===== config.mk =====
export PLATFORM = asap7
export DESIGN_NAME = speck_iter_encrypt
export DESIGN_NICKNAME = d
export VERILOG_FILES = /design/src/rtl/speck_iter_encrypt.sv
export SDC_FILE = /design/constraint.sdc
export NUM_CORES = 1
export LEC_CHECK = 0
export BUFFER_PORTS_ARGS = -buffer_cell BUFx2_ASAP7_75t_R
export CAP_MARGIN = 10
export CORE_ASPECT_RATIO = 1.25
export CORE_UTILIZATION = 47
export CORNER = BC
export CTS_CLUSTER_DIAMETER = 15
export DETAILED_ROUTE_END_ITERATION = 8
export GPL_TIMING_DRIVEN = 0
export PLACE_DENSITY = 0.72
export SYNTH_ARGS = -nofsm -noshare
export SYNTH_HDL_FRONTEND = slang
export SYNTH_SLANG_ARGS = --single-unit
export TNS_END_PERCENT = 5

===== constraint.sdc =====
# times in ps, capacitances in fF
create_clock -name clk -period 290 [get_ports clk]
set_input_delay 14.5 -clock clk [delete_from_list [all_inputs] [get_ports clk]]
set_output_delay 14.5 -clock clk [all_outputs]
set_load 3 [all_outputs]

===== src/rtl/speck_iter_encrypt.sv =====
// Iterative SPECK128/128 encryptor: one round plus one key-schedule step per clock.
// A start in IDLE captures key/plaintext; ciphertext and a finished pulse appear ROUNDS clocks later.
module speck_iter_encrypt #(
  parameter int unsigned ROUNDS = 32
) (
  input  logic         clk,
  input  logic         rst_n,
  input  logic         signal_start,
  input  logic [127:0] key,
  input  logic [127:0] plaintext,
  output logic [127:0] ciphertext,
  output logic         finished,
  output logic         busy
);

  typedef enum logic {IDLE, RUN} state_t;

  localparam logic [4:0] LAST_ROUND = 5'(ROUNDS - 1);

  state_t      state, state_nxt;
  logic [63:0] x, y, k, l;
  logic [63:0] x_nxt, y_nxt, k_nxt, l_nxt;
  logic [4:0]  rnd;
  logic        capture, step, last;

  always_ff @(posedge clk or negedge rst_n) begin
    if (!rst_n) state <= IDLE;
    else        state <= state_nxt;
  end

  always_comb begin
    state_nxt = state;
    case (state)
      IDLE:    if (signal_start) state_nxt = RUN;
      RUN:     if (rnd == LAST_ROUND) state_nxt = IDLE;
      default: state_nxt = IDLE;
    endcase
  end

  always_comb begin
    capture = 1'b0;
    step    = 1'b0;
    last    = 1'b0;
    case (state)
      IDLE:    capture = signal_start;
      RUN: begin
        step = 1'b1;
        last = (rnd == LAST_ROUND);
      end
      default: ;
    endcase
  end

  // Data round uses the current subkey k; the schedule then derives the next one.
  always_comb begin
    x_nxt = ({x[7:0], x[63:8]} + y) ^ k;
    y_nxt = {y[60:0], y[63:61]} ^ x_nxt;
    l_nxt = ({l[7:0], l[63:8]} + k) ^ {59'b0, rnd};
    k_nxt = {k[60:0], k[63:61]} ^ l_nxt;
  end

  always_ff @(posedge clk or negedge rst_n) begin
    if (!rst_n) begin
      x          <= '0;
      y          <= '0;
      k          <= '0;
      l          <= '0;
      rnd        <= '0;
      ciphertext <= '0;
      finished   <= 1'b0;
      busy       <= 1'b0;
    end else begin
      finished <= 1'b0;
      if (capture) begin
        x    <= plaintext[127:64];
        y    <= plaintext[63:0];
        l    <= key[127:64];
        k    <= key[63:0];
        rnd  <= '0;
        busy <= 1'b1;
      end else if (step) begin
        x   <= x_nxt;
        y   <= y_nxt;
        l   <= l_nxt;
        k   <= k_nxt;
        rnd <= rnd + 5'd1;
        if (last) begin
          ciphertext <= {x_nxt, y_nxt};
          finished   <= 1'b1;
          busy       <= 1'b0;
        end
      end
    end
  end

endmodule


# Yosys cells after proc, flatten, opt, wreduce, memory -nomap -nowiden
# Index checks and enable logic that the tools add are counted.
# Widths: inputs -> output; s select.
[word_totals]
out_inout_bits = 130
ff_bits = 392
[op_classes]
n_eq_ne = 1
n_addsub = 3
n_mux = 22
n_reduce_logical = 4
bitwise = 6
[op_table]
columns = ["cell", "count"]
rows = [
  ["$mux 64", 8],
  ["$xor 64x64->64", 3],
  ["$add 64x64->64", 2],
  ["$xor 64x5->64", 1],
  ["$mux 1", 11],
  ["$mux 5", 2],
  ["$add 5x1->5 const B", 1],
  ["$eq 5x5->1 const B", 1],
  ["$reduce_bool 2->1", 2],
  ["$reduce_and 3->1", 1],
  ["$not 1->1", 2],
  ["$pmux 1 s2", 1],
  ["$reduce_and 2->1", 1],
]

# Longest topological paths before layout
# Gate-level depths: netlist (run 1).
[depth]
ltp_word = 5
depth_mapped = 13

# Least setup slack after synthesis (run 1)
# Ideal clock, no wire load.
[synth_path]
kind = "reg-to-reg"
startpoint = "register y[0]"
endpoint = "register ciphertext[28]"
t_arrival_ps = 312.2
synth_period_minus_slack_ps = 326.8
path_stages_with_launch = 13
required_ps = 275.3
slack_ps = -36.8
path_buffers = 1
path_cell_list = "DFFASRHQNx1 OR2x2 FAx1 MAJx2 AO221x1 AND2x2 AOI221x1 OAI21x1 AO21x1 BUFx3 XNOR2x2 XNOR2x2 OA21x2"
[synth_between]
elab_chain_len = 3
[synth_rtl]
columns = ["element", "line", "text"]
rows = [
  ["start: declaration", "21", "logic [63:0] x, y, k, l;"],
  ["start signal: assignment", "76", "y <= plaintext[63:0];"],
  ["start signal: assignment", "83", "y <= y_nxt;"],
  ["$add 64x64->64", "56", "x_nxt = ({x[7:0], x[63:8]} + y) ^ k;"],
  ["$xor 64x64->64", "56", ""],
  ["$xor 64x64->64", "57", "y_nxt = {y[60:0], y[63:61]} ^ x_nxt;"],
  ["end signal: assignment", "88", "ciphertext <= {x_nxt, y_nxt};"],
  ["end: declaration", "11", "output logic [127:0] ciphertext,"],
]
# No other way between the ends.
# A chain may end at the register's enable or synchronous reset.

# Final worst setup path (run 1)
[layout_path]
startpoint = "register y[36]"
endpoint = "register ciphertext[54]"
# The elaborated chain is that of the path after synthesis.

==> run_results.csv, run 1 <==
group,metric,value,unit
yosys,ys_seq_area_frac,0.299,
setup_path,start_kind,"flip-flop",
detailed_routing,routed_via_density,7.53,
setup_path,worstRegToRegCells,10,
clocking,cts_root_buf,"BUFx8",
place,globalplace.congestion,0.650,
clocking,h-tree-depth,1,
yosys,synth.largest_area_cell,"DFFASRHQNx1",
clocking,clk_path_buf_depth,3,
setup_path,arrival,390,ps
final_layout,layout-drive-gt1-share,0.582,
detailed_routing,wl_per_cell,2.77,um
sta,maxSlewHeadroom,-0.0280,
yosys,yosys_warnings,1,
detailed_routing,drc,0,
setup_path,worstSetupPathType,"flip-flop to flip-flop",
sta,fmax,3020,MHz
final_layout,final_cell_mix,"BUFx2, NAND2x1, INVx1, OA21x2",
floorplanning,die_y,38.3,um
place,hpwl,12600,um
floorplanning,die_area,0.00119,mm2
floorplanning,io_pins,389,
setup_path,cp.required,349,ps
floorplanning,start_util,0.473,
global_routing,grt_usage,0.157,
yosys,synth.avg_cell_area,0.132,um2
setup_path,cp_max_fo,5,
yosys,synth_flop_cell,"DFFASRHQNx1",
global_routing,grt_pass1_vias,39200,
sta,layout_setup_ws,-40.9,ps
setup_path,crit_chain,"XOR2x2, AND2x4, AND3x2, AND2x4, AO221x1, AO221x1, AND3x1, OR5x1, XNOR2x2, OA21x2",
detailed_routing,wl_m3,8390,um
detailed_routing,ant_nets,0,
floorplanning,core,0.00105,mm2
run_status,outcome,"complete, but fails checks",
global_routing,grt-ovfl-total,0,
global_routing,grt_max_degree,103,
detailed_routing,routed_wl,16100,um
place,port_buffers,387,
clocking,cts_tree,"done",
sta,slew_violations,16,
setup_path,worstSetupEndpointType,"flip-flop",
yosys,async_flop_share,1.00,
final_layout,final_nets,5734,
clocking,clock-sinks,392,
clocking,cts_buffers,22,
yosys,synth_top_cell_area_share,0.299,
sta,fin_crit_sh,1.14,
setup_path,critical-path-top-delay-family,"simple AND/OR/NAND/NOR gates",
yosys,syn_inst,3774,
sta,clock-skew-final,11.8,ps
final_layout,mostFrequentLayoutCell,"BUFx2",
global_routing,grt_pass1_wl,23000,um
yosys,syn_area,496,um2
place,dpl.cell_count,4891,
setup_path,max_stage_delay,63,ps
run,max_cap_violations,0,
detailed_routing,vias,43900,
sta,setup_viol,218,
sta,holdWs,-0.781,ps
yosys,synth.area.top_cells,"DFFASRHQNx1, NAND2x1, OA21x2, XOR2x2, XNOR2x2",
clocking,clk_pin_slew,17,ps
setup_path,worst-path-stages,10,
clocking,clkLatencyLatePin,80,ps
sta,period_minus_slack,331,ps
sta,tns,-4725,ps
final_layout,fin_cells,5825,
setup_path,cpMaxStageDelayCell,"DFFASRHQNx1",
run_status,violations,"negative hold slack, max-slew violations, negative setup slack",
final_layout,num_antenna_cells,0,
floorplanning,rows,134,
detailed_routing,first_iter_violations,1065,
floorplanning,dieWidth,31.1,um
setup_path,cp.buffers_inverters,0,
detailed_routing,m2_length,4930,um
worst_hold_path,hold_path.class,"primary input to flip-flop",
yosys,synth_cell_types,48,
detailed_routing,firstDrtPassIters,5,
detailed_routing,wl_m4,1970,um
sta,rsz0062_at_grt,"yes",
sta,tightest_slew,329,ps
sta,report.final.hold_viol_count,1,
final_layout,syn2layout_area_growth,27.2,%
yosys,ys_ff_latch,392,
worst_hold_path,holdPathStages,6,
[state kept, by name, indices dropped and copies added (netlist names)]
| name | flops |
|---|---|
| busy | 1 |
| state | 1 |
| k | 64 |
| x | 64 |
| l | 64 |
| rnd | 5 |
| y | 64 |
| finished | 1 |
| ciphertext | 128 |
[cells by family (layout without fill, tap and decap cells)]
kind of cell,Yosys count,count (layout),synth area share
buffers and inverters,641,1965,0.0712
DFF,392,392,0.299
and+or+nand+nor,1064,1064,0.193
xor gates and xnor gates,455,455,0.147
adders and majority gates,115,115,0.0307
other,1,392,0.0000881
AOI/OAI and AO/OA,1106,1106,0.258
[synthesized netlist by cell type (all sizes together) (113+ instances only)]
master	n
MAJ	113
AO21	119
XNOR2	226
OR2	115
DFFASRHQN	392
INV	401
OA21	395
OA211	284
AND2	171
BUF	240
XOR2	229
NAND2	493
[per-layer routing]
layer  GRT usage  up-vias  part of all wire
M1             -    15700                 -
M7             0        -           0.00056
M6             0        4           0.00043
M2         0.330    24300              0.31
M4        0.0335      514              0.12
M5        0.0492       11             0.050
M3         0.350     3359              0.52
[final cells by class]
type	count	area [um2]
Clock buffer	27	7.51
Sequential cell	392	149
Tie cell	392	17.1
Timing Repair Buffer	1285	96.6
Fill cell	5797	418
Multi-Input combinational cell	2740	314
Buffer	239	18.3
Tap cell	336	9.80
Inverter	401	17.5
Clock inverter	13	2.04
[worst min-delay path: stages]
cell and delay, ps:
BUFx2 10, BUFx2 12, BUFx2 13, NAND2x1 11, OA211x2 20, NOR2x1 8
[stage by stage]
| stage | hold WS [ps] | setup slack, ps | util | cell area, um2 |
|---|---|---|---|---|
| final | -0.781 | -40.9 | 0.602 | 631 |
| after CTS | 0.118 | -36.6 | 0.600 | 630 |
| after global placement | 45.1 | -277 | 0.526 | 552 |
| after detailed placement | 34.7 | -65.5 | 0.527 | 553 |
| after global routing | 0.497 | -43.9 | 0.602 | 631 |
| after floorplan | -2.40 | -28.1 | - | 514 |
[final timing paths]
kind / startpoint / to / slack, ps
worst min-delay path: plaintext[100] / x[36] / -0.8
worst max-delay path: y[36] / ciphertext[54] / -41
max in group asynchronous: rst_n / k[16] / 150
min in group asynchronous: rst_n / ciphertext[110] / 3
worst min register to register: ciphertext[21] / ciphertext[21] / 48
worst max register to register: y[36] / ciphertext[54] / -41
[what timing repair did]
action / 4_1_cts / 5_1_grt
pin swaps: 152 / 58
hold endpoints to repair: 350 / 1
hold buffers: 796 / 1
setup buffers: 84 / 14
setup endpoints to repair: 262 / 250
Power of run 1 is left out: the tool's default activity adds up to more than one toggle a clock period on the data nets, which glitch-free logic cannot reach.
==> run 2, diff against run 1 <==
- PLACE_DENSITY: 0.72 -> 0.8
==> run_results.csv, run 2 (synthesis results as in run 1) <==
group,metric,value,unit
run_status,outcome,"complete, but fails checks",
run_status,violations,"max-slew violations, negative setup slack",
final_layout,mostFrequentLayoutCell,"BUFx2",
clocking,clkLatencyLatePin,79,ps
setup_path,cp_max_fo,4,
detailed_routing,routed_via_density,7.55,
sta,rsz0062_at_grt,"yes",
setup_path,worstSetupPathType,"flip-flop to flip-flop",
setup_path,reg2reg_to,"ciphertext[63]",
floorplanning,io_pins,389,
setup_path,cp.required,351,ps
clocking,h-tree-depth,1,
worst_hold_path,min_from,"key[10]",
floorplanning,core,0.00105,mm2
sta,fin_crit_sh,1.16,
place,dpl_worst_slack,-61.8,ps
place,port_buffers,387,
detailed_routing,firstDrtPassIters,4,
final_layout,fillers,5400,
sta,slew_violations,10,
detailed_routing,routed_wl,16000,um
detailed_routing,first_iter_violations,1000,
final_layout,syn2layout_area_growth,27.0,%
detailed_routing,m2_length,4650,um
setup_path,worstRegToRegCells,12,
final_layout,top_register,"ciphertext",
floorplanning,die_y,38.3,um
final_layout,final_nets,5725,
sta,period_minus_slack,337,ps
clocking,cts_root_buf,"BUFx8",
final_layout,largest_register_ffs,128,
floorplanning,dieWidth,31.1,um
clocking,cts_tree,"done",
place,globalplace.congestion,0.662,
setup_path,start_kind,"flip-flop",
worst_hold_path,holdPathEnd,"k[10]",
setup_path,max_stage_delay,50,ps
sta,report.final.hold_viol_count,0,
global_routing,grt_max_degree,112,
setup_path,crit_chain,"XOR2x2, AND4x1, AO211x2, BUFx6f, AOI221x1, AOI21x1, BUFx3, AND4x1, NOR2x1, XNOR2x2, XNOR2x1, OA21x2",
global_routing,grt-ovfl-total,0,
setup_path,r2r_start,"x[13]",
worst_hold_path,hold_path.class,"primary input to flip-flop",
clocking,clk_pin_slew,22,ps
clocking,clk_path_buf_depth,3,
floorplanning,die_area,0.00119,mm2
sta,tightest_slew,323,ps
sta,clock-skew-final,9.75,ps
clocking,clock-sinks,392,
detailed_routing,wl_m3,8300,um
detailed_routing,drc,0,
global_routing,grt_pass1_wl,22800,um
worst_hold_path,holdPathStages,7,
sta,tns,-4490,ps
detailed_routing,ant_nets,0,
setup_path,cp_common_cell,"AND4x1",
setup_path,worstSetupEndpointType,"flip-flop",
sta,fmax,2970,MHz
setup_path,cpMaxStageDelayCell,"DFFASRHQNx1",
final_layout,layout-drive-gt1-share,0.579,
setup_path,r2r_slack,-47,ps
final_layout,final_cell_mix,"BUFx2, NAND2x1, INVx1, OA21x2",
sta,setup_viol,210,
clocking,cts_buffers,22,
final_layout,num_antenna_cells,0,
detailed_routing,vias,43900,
detailed_routing,wl_per_cell,2.74,um
run,max_cap_violations,0,
global_routing,grt_usage,0.156,
sta,maxSlewHeadroom,-0.00987,
global_routing,grt_pass1_vias,39000,
floorplanning,start_util,0.473,
floorplanning,rows,134,
detailed_routing,wl_m4,2260,um
setup_path,arrival,398,ps
place,hpwl,12500,um
sta,layout_setup_ws,-47.0,ps
run 2: metrics by stage:
stage                     instances  instance area, um2  hold WS, ps   util
final                          5814                 630         1.73  0.601
after global placement         4888                 552         45.0  0.526
after global routing           5814                 630        0.524  0.601
after detailed placement       4891                 553         35.9  0.527
after floorplan                4165                 514        -2.40      -
after CTS                      5788                 628       0.0794  0.598
run 2: final cells by class:
type / count / area, um2 / share of cell area
Multi-Input combinational cell: 2740 / 313 / 0.497
Sequential cell: 392 / 149 / 0.236
Timing Repair Buffer: 1278 / 96.1 / 0.153
Buffer: 237 / 18.1 / 0.0286
Inverter: 401 / 17.5 / 0.0278
Tie cell: 392 / 17.1 / 0.0272
Tap cell: 336 / 9.80 / 0.0155
Clock buffer: 30 / 7.67 / 0.0122
Clock inverter: 8 / 1.75 / 0.00278
run 2: critical path: cells and delay by family, from the launching register on:
kind	cells	cell delay, ps
compound gates	4	90
xor+xnor	3	79
simple gates	3	64
flops	1	50
buf+inv	2	32
run 2: worst max path at each step:
stage,end,start,slack (ps)
2_1_floorplan,ciphertext[28],y[0],-28
3_5_place_dp,y[53],x[14],-62
4_1_cts,y[56],x[8],-37
5_1_grt,ciphertext[63],y[17],-45
3_3_place_gp,k[16],rst_n,-262
6_report,ciphertext[63],x[13],-47
run 2: layer usage:
layer  track usage  up-vias  share of wire
M1               -    15700              -
M2           0.325    23900           0.29
M3           0.345     3785           0.52
M4          0.0373      480           0.14
M5          0.0468       10          0.047
M6               0        2        0.00025
M7               0        -              0
run 2: repair_timing:
action,CTS,global route
gates cloned,0,0
setup buffers,85,15
pin swaps,129,72
endpoints found under the setup margin,261,249
hold buffers,776,12
endpoints found under the hold margin,352,12
Power of run 2 is left out for the same reason.
